$ cat config.mk
export PLATFORM = asap7
export DESIGN_NAME = esn_readout
export DESIGN_NICKNAME = d
export VERILOG_FILES = /design/src/rtl/esn_pkg.sv /design/src/rtl/esn_round_sat.sv /design/src/rtl/esn_readout.sv
export SDC_FILE = /design/constraint.sdc
export NUM_CORES = 1
export LEC_CHECK = 0
export CAP_MARGIN = 0
export CORE_MARGIN = 1.5
export CORE_UTILIZATION = 38
export CORNER = WC
export DETAILED_ROUTE_END_ITERATION = 10
export DONT_BUFFER_PORTS = 1
export PLACE_DENSITY = 0.6
export SKIP_CTS_REPAIR_TIMING = 1
export SYNTH_ARGS = -nofsm -noshare
export SYNTH_HDL_FRONTEND = slang
export SYNTH_SLANG_ARGS = --single-unit
$ cat constraint.sdc
# times in ps, capacitances in fF
create_clock -name clk -period 330 [get_ports clk]
set_input_delay 16.5 -clock clk [delete_from_list [all_inputs] [get_ports clk]]
set_output_delay 16.5 -clock clk [all_outputs]
set_load 2 [all_outputs]
$ cat src/rtl/esn_pkg.sv
// Shared constants and FSM state codes for the ESN linear readout.
package esn_pkg;

    localparam int unsigned WORD_W  = 16;
    localparam int unsigned N_WORDS = 8;
    localparam int unsigned ADDR_W  = 6;
    localparam int unsigned ACC_W   = 35;
    localparam int unsigned PROD_W  = 2 * WORD_W;
    localparam int unsigned BUS_W   = WORD_W * N_WORDS;

    typedef logic [1:0] state_t;

    localparam state_t IDLE = 2'd0;
    localparam state_t MAC  = 2'd1;
    localparam state_t OUT  = 2'd2;

endpackage

$ cat src/rtl/esn_round_sat.sv
// Round-half-up of the Q-format accumulator followed by saturation to a signed 16-bit word.
module esn_round_sat
    import esn_pkg::*;
#(
    parameter int unsigned FRAC_BITS = 12
) (
    input  logic signed [ACC_W-1:0]  acc_i,
    output logic signed [WORD_W-1:0] y_c
);

    localparam logic signed [ACC_W:0] HALF  = (ACC_W+1)'(1) << (FRAC_BITS - 1);
    localparam logic signed [ACC_W:0] Y_MAX = {{(ACC_W+1-WORD_W){1'b0}}, 1'b0, {(WORD_W-1){1'b1}}};
    localparam logic signed [ACC_W:0] Y_MIN = {{(ACC_W+1-WORD_W){1'b1}}, 1'b1, {(WORD_W-1){1'b0}}};

    logic signed [ACC_W:0] sum_c;
    logic signed [ACC_W:0] shf_c;

    // One guard bit keeps the rounding add from wrapping at the accumulator extremes.
    always_comb begin
        sum_c = $signed({acc_i[ACC_W-1], acc_i}) + HALF;
        shf_c = sum_c >>> FRAC_BITS;
        if (shf_c > Y_MAX) begin
            y_c = Y_MAX[WORD_W-1:0];
        end else if (shf_c < Y_MIN) begin
            y_c = Y_MIN[WORD_W-1:0];
        end else begin
            y_c = shf_c[WORD_W-1:0];
        end
    end

endmodule

$ cat src/rtl/esn_readout.sv
// Linear readout y = sum WOUT[k]*X[k] over the reservoir state bus, LANES products per MAC cycle.
module esn_readout
    import esn_pkg::*;
#(
    parameter int unsigned      FRAC_BITS = 12,
    parameter int unsigned      LANES     = 4,
    parameter logic [BUS_W-1:0] WOUT      = '0
) (
    input  logic              clk,
    input  logic              rst_N,
    input  logic [BUS_W-1:0]  XSTATE,
    input  logic [ADDR_W-1:0] ADDR_IN,
    output logic [WORD_W-1:0] Y,
    output logic              Y_VALID,
    output logic [ADDR_W-1:0] Y_ADDR,
    output logic              OVERRUN
);

    localparam int unsigned N_STEPS = N_WORDS / LANES;
    localparam int unsigned IDX_W   = (N_STEPS > 1) ? $clog2(N_STEPS) : 1;
    localparam logic [IDX_W-1:0] IDX_LAST = IDX_W'(N_STEPS - 1);

    state_t                    state_q;
    logic [ADDR_W-1:0]         addr_prev_q;
    logic [BUS_W-1:0]          xs_q;
    logic [ADDR_W-1:0]         addr_q;
    logic signed [ACC_W-1:0]   acc_q;
    logic [IDX_W-1:0]          idx_q;
    logic [WORD_W-1:0]         y_q;
    logic                      y_valid_q;
    logic [ADDR_W-1:0]         y_addr_q;
    logic                      ovr_q;

    logic                      new_c;
    logic signed [PROD_W-1:0]  prod_c [LANES];
    logic signed [ACC_W-1:0]   lane_sum_c;
    logic signed [WORD_W-1:0]  y_rs_c;

    assign new_c = (ADDR_IN != addr_prev_q);

    // Multipliers for the words selected by the current MAC step.
    always_comb begin
        for (int l = 0; l < LANES; l++) begin
            prod_c[l] = PROD_W'($signed(xs_q[(32'(idx_q) * LANES + 32'(l)) * WORD_W +: WORD_W]))
                      * PROD_W'($signed(WOUT[(32'(idx_q) * LANES + 32'(l)) * WORD_W +: WORD_W]));
        end
    end

    always_comb begin
        lane_sum_c = '0;
        for (int l = 0; l < LANES; l++) begin
            lane_sum_c = lane_sum_c + ACC_W'(prod_c[l]);
        end
    end

    esn_round_sat #(
        .FRAC_BITS (FRAC_BITS)
    ) u_round_sat (
        .acc_i (acc_q),
        .y_c   (y_rs_c)
    );

    // Sequencer: capture a new sample, accumulate over N_STEPS cycles, then publish.
    always_ff @(posedge clk or negedge rst_N) begin
        if (!rst_N) begin
            state_q     <= IDLE;
            addr_prev_q <= '0;
            xs_q        <= '0;
            addr_q      <= '0;
            acc_q       <= '0;
            idx_q       <= '0;
            y_q         <= '0;
            y_valid_q   <= 1'b0;
            y_addr_q    <= '0;
            ovr_q       <= 1'b0;
        end else begin
            addr_prev_q <= ADDR_IN;
            y_valid_q   <= 1'b0;
            case (state_q)
                IDLE: begin
                    if (new_c) begin
                        xs_q    <= XSTATE;
                        addr_q  <= ADDR_IN;
                        acc_q   <= '0;
                        idx_q   <= '0;
                        state_q <= MAC;
                    end
                end
                MAC: begin
                    acc_q <= acc_q + lane_sum_c;
                    idx_q <= idx_q + 1'b1;
                    if (idx_q == IDX_LAST) begin
                        state_q <= OUT;
                    end
                    if (new_c) begin
                        ovr_q <= 1'b1;
                    end
                end
                OUT: begin
                    y_q       <= y_rs_c;
                    y_addr_q  <= addr_q;
                    y_valid_q <= 1'b1;
                    if (new_c) begin
                        xs_q    <= XSTATE;
                        addr_q  <= ADDR_IN;
                        acc_q   <= '0;
                        idx_q   <= '0;
                        state_q <= MAC;
                    end else begin
                        state_q <= IDLE;
                    end
                end
                default: state_q <= IDLE;
            endcase
        end
    end

    assign Y       = y_q;
    assign Y_VALID = y_valid_q;
    assign Y_ADDR  = y_addr_q;
    assign OVERRUN = ovr_q;

endmodule

==> results of run 1 <==
-- flip-flops by register name, indices dropped and copies added (netlist names) --
signal       flops
idx_q            1
addr_q           6
OVERRUN          1
addr_prev_q      6
Y_ADDR           6
Y_VALID          1
state_q          2
-- metal layers --
layer  part of all wire, %  routed length (µm)  GRT usage [%]
M6                       0                   0              0
M7                       0                   0              0
M2                      39                 103           6.68
M3                      43                 114           6.28
M5                     4.6                  12           1.25
M4                      13                  33           2.50
-- synthesized netlist by cell type, drive strengths merged (2+ instances only) --
master	number
NOR2	3
OAI22	4
OA22	2
AND2	2
NAND2	12
DFFASRHQN	23
INV	11
XOR2	3
BUF	18
OA21	6
OR3	2
OR2	5
-- critical path, delay by kind of cell (launching register included) --
family / cells / cell delay, ps
xor+xnor: 1 / 59
compound gates: 2 / 45
simple gates: 1 / 52
buf+inv: 1 / 35
flops: 1 / 101
-- final cells by class --
type	instances	area share, %
timing repair buffer	35	13.0
clock buffer	4	1.44
sequential	23	43.1
tie	39	8.44
inverter	11	2.45
multi-input combinational	45	24.9
tap	46	6.63
-- logic make-up after synthesis --
| logic type | after synthesis | share of synthesized area (%) |
|---|---|---|
| xor+xnor | 4 | 4.29 |
| flops | 23 | 55.8 |
| buf+inv | 29 | 11.8 |
| other cells | 2 | 0.560 |
| compound gates | 15 | 11.7 |
| simple gates | 26 | 16.0 |
-- final timing paths --
| kind | end | startpoint | cells past startpoint |
|---|---|---|---|
| min | idx_q | rst_N | 3 |
| max | addr_q[0] | addr_prev_q[1] | 5 |
| min reg2reg | OVERRUN | OVERRUN | 1 |
| min in group clk | addr_q[1] | ADDR_IN[1] | 3 |
| max in group asynchronous | Y_ADDR[5] | rst_N | 3 |
| max reg2reg | addr_q[0] | addr_prev_q[1] | 5 |
-- stage by stage --
stage	power (W)	cells	hold slack, ps
2_1_floorplan	0.000187	136	-11.7
3_3_place_gp	0.000196	169	-10.9
3_5_place_dp	0.000198	169	-11.0
4_1_cts	0.000224	173	-100
5_1_grt	0.000242	203	1.40
6_report	0.000232	203	2.12
-- power breakdown --
group / internal, W / switching, W / leakage [nW]
registers: 0.0000941 / 0.0000126 / 57.2
logic: 0.0000483 / 0.0000492 / 93.8
clock network: 0.00000963 / 0.0000179 / 3.77
total: 0.000152 / 0.0000796 / 155
==> impl_metrics.py, run 1 <==
metrics = {
    "outcome": {
        "status": "finished clean",
    },
    "finish": {
        "design_area_um2": 20.2,
        "finish.net_count": 294,
        "area_delta_synth_final_pct": 29.4,
        "final_common_cell": "BUFx2",
        "multi_input_area_um2": 5.04,
        "utilization_pct": 51.1,
        "antenna_cells": 0,
        "fill_cells": 213,
        "layout_common_cells": "BUFx2 (38), DFFASRHQNx1 (23), TIEHIx1 (23), TIELOx1 (16), NAND2x1 (12)",
        "regArea_um2": 8.72,
        "drive_gt1_share_pct": 37.6,
    },
    "detailed_routing": {
        "drt_wl_total_um": 263,
        "drc_errors": 0,
        "dr.pass1.iters": 2,
        "routed_via_density": 4.66,
        "ant_nets": 0,
        "num_vias": 946,
        "wl_per_cell_um": 1.30,
        "drt-initial-drc-count": 28,
    },
    "timing": {
        "drv_slew": 0,
        "final.setup.tns_ps": 0,
        "skew_ps": 7.88,
        "rsz0062_at_grt": "true",
        "layout_setup_ws_ps": 5.03,
        "fin_crit_ps": 325,
        "slew_headroom_pct": 54.0,
        "setup_viol": 0,
        "worst_pin_slew_ps": 147,
        "fmax_mhz": 3080,
        "hold_violations": 0,
        "finalCritPeriodShare_pct": 98.5,
    },
    "global_route": {
        "grt_overflow": 0,
        "grt_usage_pct": 3.38,
        "grt_pass1_vias": 789,
        "grt_max_degree": 24,
        "grt_pass1_wl_um": 373,
    },
    "placement": {
        "place_area_um2": 17.7,
        "place_ws_ps": 2.29,
        "io_buffers": 0,
        "gp_congestion": 0.479,
        "hpwl_um": 196,
    },
    "cts": {
        "clk_latency_ps": 70,
        "cts_tree": "done",
        "cts.path.max_buffers": 2,
        "path_clk_slew_ps": 57,
        "root_buffer": "BUFx2",
        "cts_sinks": 23,
        "cts_buffers": 3,
        "h-tree-depth": 1,
    },
    "pwr": {
        "leakage_nw": 155,
        "p_per_area_mw_per_mm2": 11500,
        "irDropWorstVdd_mv": 4.00,
    },
    "synthesis": {
        "synth_cells": 99,
        "avgSynthCellArea_um2": 0.158,
        "yosysSeqAreaShare_pct": 55.8,
        "yosysWarningCount": 1,
        "netlist_area_um2": 15.6,
        "synth_top_area_cell": "DFFASRHQNx1",
        "synth_ff_type": "DFFASRHQNx1",
        "yosysTopAreaCellShare_pct": 55.8,
        "synth_area_leaders": "DFFASRHQNx1 (56%), BUFx2 (7.5%), NAND2x1 (6.7%)",
        "yosysUniqueCellTypes": 23,
        "ys_async_sr_fraction_pct": 100,
        "yosys_register_bits": 23,
    },
    "job": {
        "max_cap_violations": 0,
    },
    "worst_setup_path": {
        "critPathLaunchType": "register",
        "crit_chain": "XOR2x2 -> AND5x2 -> AOI21x1 -> BUFx6f -> OAI22x1",
        "arrival_ps": 364,
        "end_kind": "register",
        "worstSetupPathType": "reg -> reg",
        "cp_slowest_cell": "DFFASRHQNx1",
        "cp.required_ps": 369,
        "r2r_slack_ps": 5,
        "slowest_delay_ps": 101,
        "critPathMaxFanout": 4,
    },
    "floorplanning": {
        "start_util_pct": 39.5,
        "die_height_um": 9.41,
        "core_area_um2": 39.6,
        "io_pins": 160,
        "dieArea_um2": 88.6,
        "core.rowCount": 23,
        "die_w_um": 9.41,
    },
    "min_path": {
        "min_path_type": "in -> async",
    },
}
Note: power is estimated with default switching activity, not from simulation.
==> run 2, diff against run 1 <==
--- a/config.mk
+++ b/config.mk
@@ -6,6 +6,7 @@
 export NUM_CORES = 1
 export LEC_CHECK = 0
 export CAP_MARGIN = 0
+export CORE_ASPECT_RATIO = 1.75
 export CORE_MARGIN = 1.5
 export CORE_UTILIZATION = 38
 export CORNER = WC
==> run 2 against run 1 <==
  * The flow now finishes with violations (negative setup slack)
  * Register-to-register slack worse by 5 ps
  * Clock skew increased by 0.39 ps
  * Routed wire length is the same
  * Global-route usage about the same
  * Total power is 0.23% lower
  * First-iteration DRC count down 21%
  * Critical path type unchanged
  * Critical endpoint is now addr_q[5]
==> impl_metrics.py, run 2 (synthesized netlist as in run 1, its figures left out) <==
metrics = {
    "outcome": {
        "status": "finished, violations left",
        "violations": "negative setup slack",
    },
    "finish": {
        "layout_common_cells": "BUFx2 (36), DFFASRHQNx1 (23), TIEHIx1 (23), TIELOx1 (16), NAND2x1 (12)",
        "antenna_cells": 0,
        "final_common_cell": "BUFx2",
        "area_delta_synth_final_pct": 31.2,
        "drive_gt1_share_pct": 37.2,
        "fill_cells": 211,
        "finish.net_count": 293,
    },
    "pwr": {
        "power.total_w": 0.000231,
        "p_per_area_mw_per_mm2": 11300,
        "irDropWorstVdd_mv": 3.66,
        "leakage_nw": 152,
    },
    "timing": {
        "final.setup.tns_ps": -0.364,
        "skew_ps": 8.27,
        "fin_crit_ps": 330,
        "hold_slack_ps": 3.50,
        "worst_pin_slew_ps": 152,
        "setup_viol": 1,
        "fmax_mhz": 3030,
        "finalCritPeriodShare_pct": 100,
        "layout_setup_ws_ps": -0.364,
        "hold_violations": 0,
        "slew_headroom_pct": 52.5,
        "rsz0062_at_grt": "true",
        "drv_slew": 0,
    },
    "worst_setup_path": {
        "crit_chain": "XOR2x2 -> AND5x2 -> AOI21x1 -> BUFx6f -> OAI22x1",
        "cpLargestDelayFamily": "flip-flops",
        "slowest_delay_ps": 101,
        "cp.required_ps": 369,
        "end_kind": "register",
        "arrival_ps": 370,
        "critPathMaxFanout": 5,
        "worstSetupPathType": "reg -> reg",
        "cp_slowest_cell": "DFFASRHQNx1",
        "r2r_slack_ps": -0.4,
        "worst-path-buf-inv": 1,
        "critPathLaunchType": "register",
    },
    "detailed_routing": {
        "m2Wirelength_um": 88,
        "dr.pass1.iters": 3,
        "drc_errors": 0,
        "drt-initial-drc-count": 22,
        "routed_via_density": 4.25,
        "drt_wl_total_um": 263,
        "num_vias": 917,
        "wl_per_cell_um": 1.22,
        "wl_m4_um": 30,
        "ant_nets": 0,
        "wl_m3_um": 136,
    },
    "floorplanning": {
        "io_pins": 160,
        "start_util_pct": 40.2,
        "die_height_um": 11.5,
        "die_w_um": 7.85,
        "core.rowCount": 30,
        "core_area_um2": 38.9,
        "dieArea_um2": 90.1,
    },
    "cts": {
        "h-tree-depth": 1,
        "cts_buffers": 3,
        "cts_tree": "done",
        "root_buffer": "BUFx2",
        "path_clk_slew_ps": 60,
        "clk_latency_ps": 71,
        "cts.path.max_buffers": 2,
        "cts_sinks": 23,
    },
    "global_route": {
        "grt_pass1_vias": 794,
        "grt_pass1_wl_um": 381,
        "grt_overflow": 0,
        "grt_max_degree": 24,
        "grt_usage_pct": 3.38,
    },
    "placement": {
        "gp_congestion": 0.507,
        "io_buffers": 0,
        "hpwl_um": 202,
    },
    "min_path": {
        "min_path_type": "in -> async",
    },
    "job": {
        "max_cap_violations": 0,
    },
}
run 2: changes by cell type in the layout (fill, tap and decap cells not counted), sizes merged:
cell,before,now
BUF,39,38
run 2: stage by stage:
step                      setup WS, ps  cells  area (µm²)  util (%)
after floorplan                   5.16    136        17.2         -
after global routing             -8.28    216        20.5      52.7
after detailed placement          7.81    183        18.1      46.5
final                           -0.364    216        20.5      52.7
after global placement            10.4    183        18.1      46.5
after CTS                        -1.92    187        18.4      47.3
run 2: where the power goes:
| part | switching, W | total, W | leakage [nW] | internal [W] |
|---|---|---|---|---|
| Sequential | 0.0000122 | 0.000106 | 57.2 | 0.0000941 |
| Clock | 0.0000186 | 0.0000282 | 3.77 | 0.00000964 |
| Combinational | 0.0000489 | 0.0000967 | 91.1 | 0.0000477 |
| Total | 0.0000797 | 0.000231 | 152 | 0.000151 |
run 2: worst paths after layout:
check | cells past startpoint | to | from
min in group clk | 3 | addr_q[1] | ADDR_IN[1]
hold reg to reg | 1 | OVERRUN | OVERRUN
hold / removal | 3 | state_q[1] | rst_N
setup reg to reg | 5 | addr_q[5] | addr_prev_q[1]
setup / recovery | 5 | addr_q[5] | addr_prev_q[1]
max in group asynchronous | 3 | addr_q[2] | rst_N
run 2: metal layers:
| metal | track usage [%] | part of all wire, % |
|---|---|---|
| M2 | 6.09 | 33 |
| M4 | 2.31 | 11 |
| M3 | 6.75 | 52 |
| M5 | 1.42 | 3.0 |
| M7 | 0 | 0 |
| M6 | 0 | 0 |
run 2: worst register-to-register path, stage delays in order, from the launching register on:
cell	delay, ps
DFFASRHQNx1	101
XOR2x2	57
AND5x2	50
AOI21x1	32
BUFx6f	40
OAI22x1	19
run 2: area by class of cell:
class	count	area (µm²)	share of cell area (%)
Sequential cell	23	8.72	42.5
Multi-Input combinational cell	45	4.99	24.3
Timing Repair Buffer	34	2.57	12.5
Tap cell	60	1.75	8.53
Tie cell	39	1.71	8.32
Inverter	11	0.496	2.42
Clock buffer	4	0.292	1.42
